`src/rtl/sram_tile_loader.sv`:
```
// Single-tile SRAM buffer controller: streams a tile into the macro, then reads it
// back in address order through a 2-entry skid buffer that covers the read latency.
module sram_tile_loader #(
    parameter int DATA_W = 32,
    parameter int ADDR_W = 4
) (
    input  logic              clk,
    input  logic              rst_n,
    input  logic              start,
    input  logic [ADDR_W:0]   load_len,
    input  logic              in_valid,
    output logic              in_ready,
    input  logic [DATA_W-1:0] in_data,
    output logic              sram_cs,
    output logic              sram_we,
    output logic [ADDR_W-1:0] sram_addr,
    output logic [DATA_W-1:0] sram_din,
    input  logic [DATA_W-1:0] sram_dout,
    output logic              out_valid,
    input  logic              out_ready,
    output logic [DATA_W-1:0] out_data,
    output logic              busy,
    output logic              done
);

    // The macro's 16-bit mode packs bytes differently; this controller cannot drive it.
    if (DATA_W == 16) begin : g_unsupported_width
        $error("sram_tile_loader: DATA_W == 16 is not supported");
    end

    typedef enum logic [1:0] {IDLE, LOAD, DRAIN, DONE} state_t;

    state_t            state;
    logic [ADDR_W:0]   len;
    logic [ADDR_W:0]   issued;
    logic [ADDR_W-1:0] wr_addr;
    logic [ADDR_W-1:0] rd_addr;
    logic              rd_pending;
    logic [1:0]        count;
    logic [DATA_W-1:0] fifo_q [2];

    logic              in_fire;
    logic              out_fire;
    logic              issue;
    logic              last_wr;
    logic [2:0]        occ_next;

    assign in_ready  = (state == LOAD);
    assign busy      = (state != IDLE);
    assign done      = (state == DONE);
    assign out_valid = (count != 2'd0);
    assign out_data  = fifo_q[0];

    always_comb begin
        in_fire  = (state == LOAD) && in_valid;
        out_fire = out_valid && out_ready;
        // Occupancy after this cycle's pending push and pop; a new read may only
        // be issued if its data will still have a slot when it returns.
        occ_next = {1'b0, count} + {2'b00, rd_pending} - {2'b00, out_fire};
        issue    = (state == DRAIN) && (issued < len) && (occ_next < 3'd2);
        last_wr  = (({1'b0, wr_addr} + (ADDR_W+1)'(1)) == len);

        sram_cs   = in_fire || issue;
        sram_we   = in_fire;
        sram_addr = in_fire ? wr_addr : rd_addr;
        sram_din  = in_data;
    end

    always_ff @(posedge clk or negedge rst_n) begin
        if (!rst_n) begin
            state      <= IDLE;
            len        <= '0;
            issued     <= '0;
            wr_addr    <= '0;
            rd_addr    <= '0;
            rd_pending <= 1'b0;
            count      <= '0;
            fifo_q[0]  <= '0;
            fifo_q[1]  <= '0;
        end else begin
            if (rd_pending) begin
                if (out_fire) begin
                    if (count == 2'd2) begin
                        fifo_q[0] <= fifo_q[1];
                        fifo_q[1] <= sram_dout;
                    end else begin
                        fifo_q[0] <= sram_dout;
                    end
                end else if (count == 2'd0) begin
                    fifo_q[0] <= sram_dout;
                end else begin
                    fifo_q[1] <= sram_dout;
                end
            end else if (out_fire) begin
                fifo_q[0] <= fifo_q[1];
            end
            count      <= occ_next[1:0];
            rd_pending <= issue;

            case (state)
                IDLE: begin
                    if (start) begin
                        len     <= load_len;
                        wr_addr <= '0;
                        state   <= (load_len == '0) ? DONE : LOAD;
                    end
                end
                LOAD: begin
                    if (in_fire) begin
                        wr_addr <= wr_addr + ADDR_W'(1);
                        if (last_wr) begin
                            state   <= DRAIN;
                            rd_addr <= '0;
                            issued  <= '0;
                        end
                    end
                end
                DRAIN: begin
                    if (issue) begin
                        rd_addr <= rd_addr + ADDR_W'(1);
                        issued  <= issued + (ADDR_W+1)'(1);
                    end
                    if ((issued == len) && !rd_pending && (count == 2'd0)) begin
                        state <= DONE;
                    end
                end
                DONE: state <= IDLE;
                default: state <= IDLE;
            endcase
        end
    end

    overflow_chk: assert property (@(posedge clk) disable iff (!rst_n)
        !(rd_pending && !out_fire && (count == 2'd2)));

endmodule

```
`config.mk`:
```
export PLATFORM = ihp-sg13g2
export DESIGN_NAME = sram_tile_loader
export DESIGN_NICKNAME = d
export VERILOG_FILES = /design/src/rtl/sram_tile_loader.sv
export SDC_FILE = /design/constraint.sdc
export NUM_CORES = 1
export LEC_CHECK = 0
export ABC_AREA = 1
export BUFFER_PORTS_ARGS = -buffer_cell sg13g2_buf_1
export CAP_MARGIN = 15
export CORE_MARGIN = 17
export CORE_UTILIZATION = 35
export DETAILED_ROUTE_END_ITERATION = 10
export PLACE_DENSITY = 0.6
export SETUP_SLACK_MARGIN = 0.1
export SYNTH_ARGS = -nofsm -noshare
export SYNTH_HDL_FRONTEND = slang
export SYNTH_SLANG_ARGS = --single-unit
export TNS_END_PERCENT = 30
```
`constraint.sdc`:
```
create_clock -name clk -period 2 [get_ports clk]
set_input_delay 0.1 -clock clk [delete_from_list [all_inputs] [get_ports clk]]
set_output_delay 0.1 -clock clk [all_outputs]
set_load 0.005 [all_outputs]
```
Word level (Yosys, flattened, before mapping)
Index checks and enable logic that the tools add are counted.
Widths: inputs -> output; s select.
Operators by class
  reduce and logical (&&, ||, !) cells: 23
  multiplexer cells: 25
  equal/unequal tests: 13
  $add $sub $neg: 6
  magnitude comparators: 2
Operators by type and width (count)
  $mux 32: 6
  $mux 64: 1
  $mux 4: 6
  $pmux 4 s2: 2
  $mux 5: 3
  $reduce_bool 2->1: 6
  $eq 5x5->1: 2
  $mux 2: 5
  $pmux 5 s2: 1
  $add 4x1->4 const B: 2
  $ne 2x1->1 const B: 4
  $pmux 2 s4: 1
  $reduce_and 4->1: 2
  $eq 2x2->1 const B: 3
  $logic_and 1x1->1: 6
  $ne 2x2->1 const B: 3
  $reduce_and 3->1: 2
  $add 4x1->5 const B: 1
  $add 5x1->5 const B: 1
  $logic_not 5->1: 1
  $lt 5x5->1: 1
  $logic_not 2->1: 2
  $reduce_and 2->1: 2
  $add 2x1->3: 1
  other kinds (5): 5
Storage, ports and cells
  register bits after elaboration: 87
  bits of input ports: 74

Longest topological paths before layout
Gate-level depths: netlist of the first run.
  word-level depth: 7
  gate-level depth with buffers: 12
  mapped depth without buffers: 11

Worst setup path after synthesis of the first run
Ideal clock, no wire load.
  kind: register to register
  start point: reg state[0]
  end point: reg state[1]
  stages on the path, launching flop included: 10
  setup slack: 0.978 ns
  library setup time: 0.118 ns
  arrival: 0.904 ns
  path buffers: 1
  path through: dfrbpq_1 -> nand3_1 -> nor2_1 -> nand3_1 -> nor2_1 -> nand3_1 -> buf_4 -> nand2_2 -> nand2_1 -> nand2_1
Between the ends
  longest elaborated chain between the ends: 4
  elaborated cells between the ends (all ways): 11
  classes of those cells: eq/ne (7); mux (1); reduce/logical (3)
RTL lines
  start: declaration: line 33  | state_t state;
  start signal: assignment: line 105  | state <= (load_len == '0) ? DONE : LOAD;
  $eq 2x1->1: line 55, 100
  $logic_and 1x1->1: line 55  | in_fire = (state == LOAD) && in_valid;
  $ne 2x1->1 (no source line)
  $reduce_and 4->1 (no source line)
Several ways; a longest one is shown, not always the timed one.
A chain may end at the register's enable or synchronous reset.

Final worst setup path of the first run
  start point: reg state[1]
  end point: out sram_cs
Between the ends
  longest elaborated chain between the ends: 4
  elaborated cells between the ends (all ways): 6
  classes of those cells: eq/ne (2); reduce/logical (4)
RTL lines
  $eq 2x2->1: line 60  | issue = (state == DRAIN) && (issued < len) && (occ_next < 3'd2);
  $logic_and 1x1->1 (2 in a row): line 60
  $logic_or 1x1->1 (*): line 63  | sram_cs = in_fire || issue;
  end: declaration: line 14  | output logic sram_cs,
Mark *: on every way between the ends. The rest lies on a longest branch, timed or not.

==> qor_table.md, run 1 <==
| Item | This run |
|:---|:---|
| Maximum vdd drop | 7770 uV |
| Top cells by area, synth | sg13g2_dfrbpq_1, sg13g2_o21ai_1, sg13g2_mux2_1 |
| Share of the yosys chip area belonging to registers | 53.2% |
| Post-synthesis sequential element count | 87 |
| Total via count after detailed routing | 3,528 |
| Post-layout net count | 674 |
| Period Utilization, post-route | 75.6% |
| Overflow left after global routing | 0 |
| Commonest cells in the netlist | sg13g2_dfrbpq_1, sg13g2_o21ai_1, sg13g2_buf_1, sg13g2_nand2_1, sg13g2_nor2_1 |
| Fraction of final layout cells sized beyond drive strength 1 | 4.94% |
| Critical Path Max Stage Delay | 0.22 ns |
| Detailed-route wire length per cell | 25.9 um |
| Worst Reg-to-Reg Cells | 10 |
| Final total power | 7480 uW |
| Prevailing post-synth register cell | sg13g2_dfrbpq_1 |
| All-Layer GR Usage | 6.19% |
| Global placement routability congestion | 0.503 |
| Vertical die dimension | 185 um |
| First-pass GRT wire length | 24.4 mm |
| First-iteration detailed-routing DRC count | 171 |
| Post-Syn Nets | 584 |
| Cell with the largest stage delay on the worst path | sg13g2_dfrbpq_1 |
| Signed area change from the synthesized netlist to the final layout | 19.2% |
| Number of levels the H-tree was split into | 4 |
| 1st-pass router iterations | 6 |
| Tap Cells | 0 |
| Routed wire length | 15.7 mm |
| Psw | 1850 uW |
| Top-level port count | 148 |
| Fraction of power consumed by the clock network | 23.7% |
| Sequential share of power | 51.0% |
| Residual antenna-violating net count after detailed routing | 0 |
| Number of antenna violations at the first check in global routing | 0 |
| DRC violation count after routing | 0 |
| Post-CTS Hold Buffers | 17 |
| Maximum clock path buffer count | 2 |
| Clock buffers created by TritonCTS | 17 |
| Die X | 185 um |
| Number of cells on the worst hold path | 2 |
| Max transition margin | 88.3% |
| Max-fanout violation count | 1 |
| Most frequent cell after synthesis | sg13g2_dfrbpq_1 |
| Root Buffer | sg13g2_buf_8 |
| Classification of the worst setup path | flip-flop to output port |
| Clock sink total | 87 |
| Library cells used by synthesis | 23 |
| Clock latency reported for the late side of the worst-skew pair | 0.30 ns |
| Aggregate negative setup slack | 0 ns |
| Total core area | 22,200 sq um |
| Internal Dissipation | 5640 uW |
| Pin count of the biggest net entering global routing | 17 |
| Required time of the critical path | 1.90 ns |
| PortBufs | 83 |
| Fraction of power consumed by combinational cells | 25.3% |
| Diode insertion count for antenna repair | 0 |
| Final critical delay including setup and external delays | 1.51 ns |
| Clock Skews | 0.0158 ns |
| Initial cell density of the core | 36.1% |
| Max Freq | 662 MHz |
| Library cell occupying the most area in the post-synthesis netlist | sg13g2_dfrbpq_1 |
| Transition time of the tightest slew-check pin | 0.294 ns |
| Total number of placement rows | 39 |
| Die outline area | 34,400 sq um |
| Via density per instance | 5.81 |
| Run status | complete, but fails checks |
| Post-Syn Instances | 510 |
| Kind of end point of the critical path | output port |
| Category of the worst setup path launch point | flip-flop |
| Sw Share | 24.7% |
| Violations in the final reports | fanout limit |
| Post-synth design cell area | 8020 sq um |
| Critical path arrival | 1.41 ns |
| Buffer count from post-CTS setup fixing | 0 |
| Total leakage power | 0.852 uW |
| Syn Area/Cell | 15.7 sq um |
| Max-cap violations | 0 |
| Cts repair resizes | 0 |
| Via count of the first global-routing pass | 3,724 |
| Hold Violations, Final | 0 |
| CTS tree | built |
| Largest driver fanout on the critical path | 8 |
| Yosys warning total | 1 |
| Final number of setup-violating endpoints | 0 |
| Reg clk slew, reported paths | 0.03 ns |
| Final Max Tran Viols | 0 |
| Placed wire-length estimate | 12.0 mm |
| Power per cell area | 783 nW/um^2 |
| Crit path cell chain | inv_2, nor2_2, inv_2, a21oi_1, nor2b_1, nand2_1, buf_1, nand2_1, buf_1 |
| Setup repair after global routing missed its margin | false |
| Top cell type's share of synthesized area | 53.2% |
| Tightest Hold Check Type | input pin to flip-flop |
## through the flow
stage                     instance area, sq um  hold WS, ns  std cells  utilization [%]  setup WS (ns)
after floorplan                           8020        0.197        510                -          0.978
after global placement                    8320        0.200        554             37.4          0.646
after detailed placement                  8320        0.200        554             37.4          0.598
after CTS                                 9390      0.00207        597             42.3          0.437
after global routing                      9560       0.0103        607             43.0          0.328
final                                     9560       0.0166        607             43.0          0.489
## worst paths after layout
check | startpoint | to | slack, ns
min in group asynchronous | rst_n | fifo_q[0] | 0.09
min reg2reg | out_data[11] | out_data[11] | 0.29
min | sram_dout[31] | fifo_q[31] | 0.02
max | state[1] | sram_cs | 0.49
max reg2reg | state[0] | rd_addr[2] | 0.60
max in group asynchronous | rst_n | out_data[24] | 1.30
## final cells by class
cell class                      count  area [sq um]
Multi-Input combinational cell    312          2960
Inverter                           27           151
Timing Repair Buffer              155          1380
Clock inverter                      9          49.0
Sequential cell                    87          4260
Fill cell                        1356         12700
Clock buffer                       17           749
## logic make-up after synthesis
| logic type | Yosys count | synth area share, % |
|---|---|---|
| buf+inv | 111 | 9.89 |
| xor+xnor | 6 | 1.09 |
| simple gates | 183 | 18.2 |
| compound gates | 90 | 10.2 |
| flops | 87 | 53.2 |
| mux | 33 | 7.47 |
## registers in the layout, summed over array words and instances (netlist names)
register	cells
fifo_q	32
out_data	32
issued	5
len	5
rd_addr	4
wr_addr	4
count	2
state	2
rd_pending	1
## placed cells by master, fill, tap and decap left out, types with 2 or more instances in the layout
master and count:
sg13g2_nand3_1 18, sg13g2_inv_1 34, sg13g2_nand2b_1 33, sg13g2_xor2_1 2
sg13g2_a21oi_1 8, sg13g2_dfrbpq_1 87, sg13g2_xnor2_1 4, sg13g2_o21ai_1 81
sg13g2_nand2_1 66, sg13g2_nor2_2 2, sg13g2_nor2_1 51, sg13g2_buf_2 7
sg13g2_nor2b_1 3, sg13g2_nor3_1 6, sg13g2_inv_2 2, sg13g2_mux2_1 33
sg13g2_dlygate4sd3_1 27, sg13g2_buf_16 16, sg13g2_nand2_2 2, sg13g2_buf_1 121
## power by group through the flow
stage / Combinational [uW] / Clock, uW / Sequential [uW]
after CTS: 1920 / 1800 / 3820
after floorplan: 1460 / 0 / 3730
final: 1900 / 1770 / 3820
after global placement: 1850 / 0 / 3820
after detailed placement: 1880 / 0 / 3840
after global routing: 2160 / 1870 / 3880
## routing by layer
layer	up-vias	wire length, um	GRT usage (%)
Metal3	83	7260	10.0
Metal4	4	377	0.274
Metal1	1867	-	-
Metal5	-	14	0
Metal2	1574	8050	15.0
## critical path: cells and delay by family, from the launching register on
kind / cells / cell delay [ns]
compound gates: 1 / 0.08
simple gates: 4 / 0.41
flops: 1 / 0.22
buf+inv: 4 / 0.41
No activity file was read; power rests on OpenSTA's default activity.
==> run 2, diff against run 1 <==
- ABC_AREA: 1 -> 0
- PLACE_DENSITY: 0.6 -> 0.62
- clock period: 2 -> 1.2 ns (I/O delays scaled with it)
==> qor_table.md, run 2 <==
| Item | This run | Change |
|:---|:---|:---|
| Commonest cells in the netlist | sg13g2_mux2_1, sg13g2_dfrbpq_1, sg13g2_buf_1, sg13g2_o21ai_1, sg13g2_nand2_1 | was sg13g2_dfrbpq_1, sg13g2_o21ai_1, sg13g2_buf_1, sg13g2_nand2_1, sg13g2_nor2_1 |
| Diode insertion count for antenna repair | 0 | unchanged |
| Leading cell type in the layout, fill and taps excluded | sg13g2_buf_1 | unchanged |
| Slack of the critical path | -0.136 ns | was 0.489 ns |
| Most frequent cell after synthesis | sg13g2_mux2_1 | was sg13g2_dfrbpq_1 |
| Prevailing post-synth register cell | sg13g2_dfrbpq_1 | unchanged |
| Yosys warning total | 1 | unchanged |
| Placement Setup Slack | 0.00721 ns | was 0.598 ns |
| Top cells by area, synth | sg13g2_dfrbpq_1, sg13g2_mux2_1, sg13g2_buf_1 | was sg13g2_dfrbpq_1, sg13g2_o21ai_1, sg13g2_mux2_1 |
| Period Utilization, post-route | 111% |  |
| Residual antenna-violating net count after detailed routing | 0 | unchanged |
| Number of antenna violations at the first check in global routing | 0 | unchanged |
| Post-Syn Nets | 471 | was 584 |
| Top-level port count | 148 | unchanged |
| Required time of the critical path | 1.37 ns | was 1.90 ns |
| 1st-pass router iterations | 4 | was 6 |
| Via density per instance | 5.72 | was 5.81 |
| Final Max Tran Viols | 0 | unchanged |
| Maximum clock path buffer count | 2 | unchanged |
| Power per cell area | 875 nW/um^2 | was 783 nW/um^2 |
| Clock sink total | 87 | unchanged |
| Final critical delay including setup and external delays | 1.34 ns |  |
| Cell with the largest stage delay on the worst path | sg13g2_dfrbpq_1 | unchanged |
| Aggregate negative setup slack | -0.498 ns | was 0 ns |
| Largest driver fanout on the critical path | 3 | was 8 |
| PortBufs | 83 | unchanged |
| Number of cells on the worst hold path | 3 | was 2 |
| Kind of end point of the critical path | flip-flop | was output port |
| Vertical die dimension | 184 um | was 185 um |
| Violations in the final reports | fanout limit, setup timing | was fanout limit |
| Hold Violations, Final | 0 | unchanged |
| Pin count of the biggest net entering global routing | 17 | unchanged |
| Global placement routability congestion | 0.487 | was 0.503 |
| Category of the worst setup path launch point | flip-flop | unchanged |
| DRC violation count after routing | 0 | unchanged |
| Routed wire length | 15.0 mm | was 15.7 mm |
| Transition time of the tightest slew-check pin | 0.311 ns | was 0.294 ns |
| CP delay by family, top | buffers and inverters | unchanged |
| Worst Reg-to-Reg Cells | 11 | was 10 |
| Commonest cells after routing, fill and taps aside | sg13g2_buf_1, sg13g2_mux2_1, sg13g2_dfrbpq_1 | was sg13g2_buf_1, sg13g2_dfrbpq_1, sg13g2_o21ai_1 |
| Reg clk slew, reported paths | 0.03 ns | about the same |
| Most frequent CP cell | sg13g2_buf_1 |  |
| All-Layer GR Usage | 5.92% | was 6.19% |
| Post-layout net count | 621 | was 674 |
| Tightest Hold Check Type | input pin to flip-flop | unchanged |
| Total number of placement rows | 39 | unchanged |
| Total leakage power | 0.817 uW | was 0.852 uW |
| Post-synthesis sequential element count | 87 | unchanged |
| Buffering stage count on the worst path with inverters included | 6 | was 4 |
| Path length in cells of the critical path | 11 | was 9 |
| Clock buffers created by TritonCTS | 17 | unchanged |
| Syn Area/Cell | 19.9 sq um | was 15.7 sq um |
| Detailed-route wire length per cell | 27.1 um | was 25.9 um |
| Number of levels the H-tree was split into | 4 | unchanged |
| Tap Cells | 0 | unchanged |
| Setup repair after global routing missed its margin | true | was false |
| Via count of the first global-routing pass | 3,430 | was 3,724 |
| Clock latency reported for the late side of the worst-skew pair | 0.30 ns | about the same |
| Final number of setup-violating endpoints | 6 | was 0 |
| Run status | complete, but fails checks | unchanged |
| Layout fillers | 1,228 | was 1,356 |
| Max-fanout violation count | 1 | unchanged |
| Critical path arrival | 1.50 ns | was 1.41 ns |
| Max Freq | 749 MHz |  |
| Maximum vdd drop | 7670 uV | was 7770 uV |
| Placed wire-length estimate | 10.5 mm | was 12.0 mm |
| Share of the yosys chip area belonging to registers | 54.0% | was 53.2% |
| Post-route core utilization | 47.3% | was 43.0% |
| Library cells used by synthesis | 30 | was 23 |
| Root Buffer | sg13g2_buf_8 | unchanged |
| Max transition margin | 87.6% | was 88.3% |
| Post-synth design cell area | 7890 sq um | was 8020 sq um |
| Library cell occupying the most area in the post-synthesis netlist | sg13g2_dfrbpq_1 | unchanged |
| Die X | 184 um | was 185 um |
| Classification of the worst setup path | flip-flop to flip-flop | was flip-flop to output port |
| Crit path cell chain | a221oi_1, buf_1, buf_1, buf_1, buf_1, buf_1, buf_2, nand4_1, nor4_1, a21oi_1, o21ai_1 | was inv_2, nor2_2, inv_2, a21oi_1, nor2b_1, nand2_1, buf_1, nand2_1, buf_1 |
| CTS tree | built | unchanged |
| Initial cell density of the core | 35.7% | was 36.1% |
| Critical Path Max Stage Delay | 0.20 ns | was 0.22 ns |
| First-iteration detailed-routing DRC count | 108 | was 171 |
| First-pass GRT wire length | 22.8 mm | was 24.4 mm |
| Clock Skews | 0.00784 ns | was 0.0158 ns |
| Post-Syn Instances | 397 | was 510 |
| Signed area change from the synthesized netlist to the final layout | 32.2% | was 19.2% |
| Max-cap violations | 0 | unchanged |
| Fraction of final layout cells sized beyond drive strength 1 | 16.1% | was 4.94% |
| Die outline area | 33,900 sq um | was 34,400 sq um |
| Overflow left after global routing | 0 | unchanged |
| Total core area | 22,100 sq um | was 22,200 sq um |
| Top cell type's share of synthesized area | 54.0% | was 53.2% |
| Total via count after detailed routing | 3,168 | was 3,528 |
## run 2: cell types whose count changed after synthesis, moves of 29 or more
cell	delta
sg13g2_mux2_1	+65
sg13g2_nand2_1	-45
sg13g2_nand2b_1	-29
sg13g2_nor2_1	-42
sg13g2_o21ai_1	-54
## run 2: power breakdown
part | internal (uW) | switching [uW]
Combinational | 856 | 720
Clock | 2020 | 912
Sequential | 4430 | 199
## run 2: stage by stage
| stage | cells | hold WS [ns] | cell area (sq um) | total power, uW |
|---|---|---|---|---|
| floorplan | 397 | 0.156 | 7890 | 5500 |
| global placement | 453 | 0.120 | 8410 | 5840 |
| detailed placement | 453 | 0.120 | 8410 | 5870 |
| CTS | 534 | 0.0118 | 10100 | 9060 |
| global route | 554 | 0.0301 | 10400 | 9510 |
| finish | 554 | 0.0252 | 10400 | 9130 |
## run 2: area by class of cell
type / count / area [sq um] / share of cell area, %
clock buffer: 17 / 749 / 7.18
clock inverter: 9 / 49.0 / 0.469
inverter: 15 / 99.8 / 0.956
multi-input combinational: 218 / 2980 / 28.6
sequential: 87 / 4280 / 41.0
timing repair buffer: 208 / 2280 / 21.8
## run 2: final timing paths
path / start / end / slack [ns]
worst max-delay path: issued[1] / state[0] / -0.14
worst max register to register: issued[1] / state[0] / -0.14
min in group asynchronous: rst_n / wr_addr[1] / 0.21
worst min-delay path: start / state[0] / 0.03
max in group asynchronous: rst_n / fifo_q[16] / 0.64
worst min register to register: out_data[11] / out_data[11] / 0.31
## run 2: what timing repair did
| action | 4_1_cts | 5_1_grt |
|---|---|---|
| endpoints found under the hold margin | 37 | 0 |
| pin swaps | 7 | 10 |
| setup endpoints to repair | 51 | 56 |
| setup buffers | 18 | 20 |
| hold buffers | 37 | 0 |
| resized for setup | 39 | 26 |
## run 2: worst min-delay path: stages
cell	delay, ns
sg13g2_buf_1	0.07
sg13g2_a21oi_1	0.09
sg13g2_o21ai_1	0.05
## run 2: logic make-up after synthesis
kind of cell / Yosys count / share of synthesized area, %
muxes: 99 / 22.8
buffers and inverters: 92 / 8.69
DFF: 87 / 54.0
and+or+nand+nor: 66 / 7.38
AOI/OAI and AO/OA: 44 / 5.49
xor gates and xnor gates: 9 / 1.66
## run 2: metal layers
metal	global-route usage (%)	up-vias	wire length, um
Metal1	-	1688	-
Metal2	14.1	1441	7910
Metal3	9.89	39	6900
Metal4	0.185	0	184
Metal5	0	-	0
==> run 3, diff against run 2 <==
==> constraint.sdc (replaced) <==
create_clock -name clk -period 1.2 [get_ports clk]
set_input_delay 0.36 -clock clk [delete_from_list [all_inputs] [get_ports clk]]
set_output_delay 0.36 -clock clk [all_outputs]
set_load 0.005 [all_outputs]
==> qor_table.md, run 3 (synthesis results as in run 2) <==
| Item | This run | Change |
|:---|:---|:---|
| All-Layer GR Usage | 5.94% | was 5.92% |
| Maximum clock path buffer count | 2 | unchanged |
| Max transition margin | 90.1% | was 87.6% |
| Clock Skews | 0.00710 ns | was 0.00784 ns |
| Root Buffer | sg13g2_buf_8 | unchanged |
| Tightest Hold Check Type | input pin to flip-flop | unchanged |
| Kind of end point of the critical path | output port | was flip-flop |
| DRC violation count after routing | 0 | unchanged |
| Post-layout net count | 595 | was 621 |
| Commonest cells after routing, fill and taps aside | sg13g2_buf_1, sg13g2_mux2_1, sg13g2_dfrbpq_1 | unchanged |
| Final Max Tran Viols | 0 | unchanged |
| Overflow left after global routing | 0 | unchanged |
| Signed area change from the synthesized netlist to the final layout | 27.2% | was 32.2% |
| Aggregate negative setup slack | -1.82 ns | was -0.498 ns |
| First-iteration detailed-routing DRC count | 158 | was 108 |
| Transition time of the tightest slew-check pin | 0.249 ns | was 0.311 ns |
| Final total power | 9200 uW | was 9130 uW |
| Crit path cell chain | buf_1, nand2b_1, o21ai_1, a221oi_1, or2_1, nand2_2, buf_2 | was a221oi_1, buf_1, buf_1, buf_1, buf_1, buf_1, buf_2, nand4_1, nor4_1, a21oi_1, o21ai_1 |
| Category of the worst setup path launch point | flip-flop | unchanged |
| Power per cell area | 916 nW/um^2 | was 875 nW/um^2 |
| Buffering stage count on the worst path with inverters included | 2 | was 6 |
| Total number of placement rows | 39 | unchanged |
| Clock buffers created by TritonCTS | 17 | unchanged |
| Clock latency reported for the late side of the worst-skew pair | 0.30 ns | about the same |
| Max Freq | 668 MHz | was 749 MHz |
| PortBufs | 83 | unchanged |
| Max-fanout violation count | 1 | unchanged |
| Fraction of final layout cells sized beyond drive strength 1 | 15.7% | was 16.1% |
| Clock sink total | 87 | unchanged |
| Leading cell type in the layout, fill and taps excluded | sg13g2_buf_1 | unchanged |
| Max-cap violations | 0 | unchanged |
| Final critical delay including setup and external delays | 1.50 ns | was 1.34 ns |
| Tap Cells | 0 | unchanged |
| Number of antenna violations at the first check in global routing | 0 | unchanged |
| Length of routed Metal4 wiring | 259 um | was 184 um |
| Maximum vdd drop | 6990 uV | was 7670 uV |
| Placed wire-length estimate | 11.2 mm | was 10.5 mm |
| First-pass GRT wire length | 22.8 mm | about the same |
| Via density per instance | 5.94 | was 5.72 |
| Reg clk slew, reported paths | 0.03 ns | about the same |
| Run status | complete, but fails checks | unchanged |
| 1st-pass router iterations | 4 | unchanged |
| Detailed-route wire length per cell | 28.4 um | was 27.1 um |
| Cell count after placement | 474 | was 453 |
| Required time of the critical path | 0.84 ns | was 1.37 ns |
| Top-level port count | 148 | unchanged |
| Residual antenna-violating net count after detailed routing | 0 | unchanged |
| Violations in the final reports | fanout limit, setup timing | unchanged |
| Total via count after detailed routing | 3,134 | was 3,168 |
| Total core area | 22,100 sq um | unchanged |
| Classification of the worst setup path | flip-flop to output port | was flip-flop to flip-flop |
| Routed wire length | 15.0 mm | about the same |
| CP delay by family, top | simple AND/OR/NAND/NOR gates | was buffers and inverters |
| Vertical die dimension | 184 um | unchanged |
| Critical Path Max Stage Delay | 0.22 ns | was 0.20 ns |
| Final number of setup-violating endpoints | 12 | was 6 |
| Global placement routability congestion | 0.534 | was 0.487 |
| Area occupied by multi-input gates | 3000 sq um | was 2980 sq um |
| Largest driver fanout on the critical path | 6 | was 3 |
| Number of levels the H-tree was split into | 4 | unchanged |
| Pin count of the biggest net entering global routing | 17 | unchanged |
| Routed length on Metal3 | 7.02 mm | was 6.90 mm |
| Hold Violations, Final | 0 | unchanged |
| Period Utilization, post-route | 125% | was 111% |
| Diode insertion count for antenna repair | 0 | unchanged |
| Final cell count without fillers | 528 | was 554 |
| Via count of the first global-routing pass | 3,405 | was 3,430 |
| Die X | 184 um | unchanged |
| Layout fillers | 1,271 | was 1,228 |
| Cell with the largest stage delay on the worst path | sg13g2_dfrbpq_2 | was sg13g2_dfrbpq_1 |
| Initial cell density of the core | 35.7% | unchanged |
| Setup repair after global routing missed its margin | true | unchanged |
| Slack of the critical path | -0.297 ns | was -0.136 ns |
| Critical path arrival | 1.14 ns | was 1.50 ns |
| Wire length on Metal2 | 7.70 mm | was 7.91 mm |
| Die outline area | 33,900 sq um | unchanged |
| Placement Setup Slack | -0.212 ns | was 0.00721 ns |
| Total leakage power | 0.829 uW | was 0.817 uW |
| Storage cell area | 4270 sq um | was 4280 sq um |
| CTS tree | built | unchanged |
## run 3: changes by cell type in the layout (fill, tap and decap cells not counted), moves of 2 or more
cell / change
sg13g2_dlygate4sd3_1: -37
sg13g2_buf_1: +17
sg13g2_buf_2: -8
sg13g2_buf_8: -7
sg13g2_buf_16: +6
sg13g2_buf_4: +3
sg13g2_inv_2: +3
sg13g2_dfrbpq_1: +2
sg13g2_dfrbpq_2: -2
sg13g2_inv_1: -2
## run 3: layout make-up
type | instances | share of cell area (%)
clock inverters | 9 | 0.488
repair buffers | 182 | 18.7
inverters | 15 | 0.994
flip-flops and latches | 87 | 42.5
multi-input cells | 218 | 29.8
clock buffers | 17 | 7.46
## run 3: routing by layer
metal | vias to the layer above | track usage, % | part of all wire [%]
Metal1 | 1629 | - | -
Metal2 | 1445 | 14.2 | 51
Metal3 | 58 | 9.86 | 47
Metal4 | 2 | 0.211 | 1.7
Metal5 | - | 0 | 0.033
## run 3: what timing repair did
action | 4_1_cts | 5_1_grt
endpoints found under the setup margin | 22 | 77
gates resized for setup | 10 | 36
hold buffers | 0 | 0
pin swaps | 6 | 7
setup buffers | 16 | 12
## run 3: report_power, final
part           internal, uW  switching, uW
Combinational           871            762
Sequential             4430            202
Clock                  2020            922
Total                  7310           1890
## run 3: metrics by stage
stage / hold slack (ns) / instance area, sq um / utilization [%]
after floorplan: 0.287 / 7930 / -
after global placement: 0.306 / 8730 / 39.5
after detailed placement: 0.307 / 8730 / 39.5
after CTS: 0.233 / 9670 / 43.8
after global routing: 0.237 / 10000 / 45.5
final: 0.256 / 10000 / 45.5
## run 3: worst register-to-register path, delay by kind of cell, from the launching register on
family	cells	stage delay (ns)
compound gates	3	0.22
buf+inv	10	0.66
flops	1	0.18
simple gates	2	0.20
## run 3: path summary, 6_finish.rpt
| path | startpoint | depth (start not counted) | to | slack, ns |
|---|---|---|---|---|
| setup reg to reg | len[1] | 15 | state[0] | -0.20 |
| hold / removal | load_len[0] | 3 | len[0] | 0.26 |
| max in group asynchronous | rst_n | 2 | wr_addr[2] | 0.47 |
| min in group asynchronous | rst_n | 1 | rd_addr[3] | 0.44 |
| hold reg to reg | out_data[8] | 1 | out_data[8] | 0.31 |
| setup / recovery | len[3] | 7 | sram_cs | -0.30 |
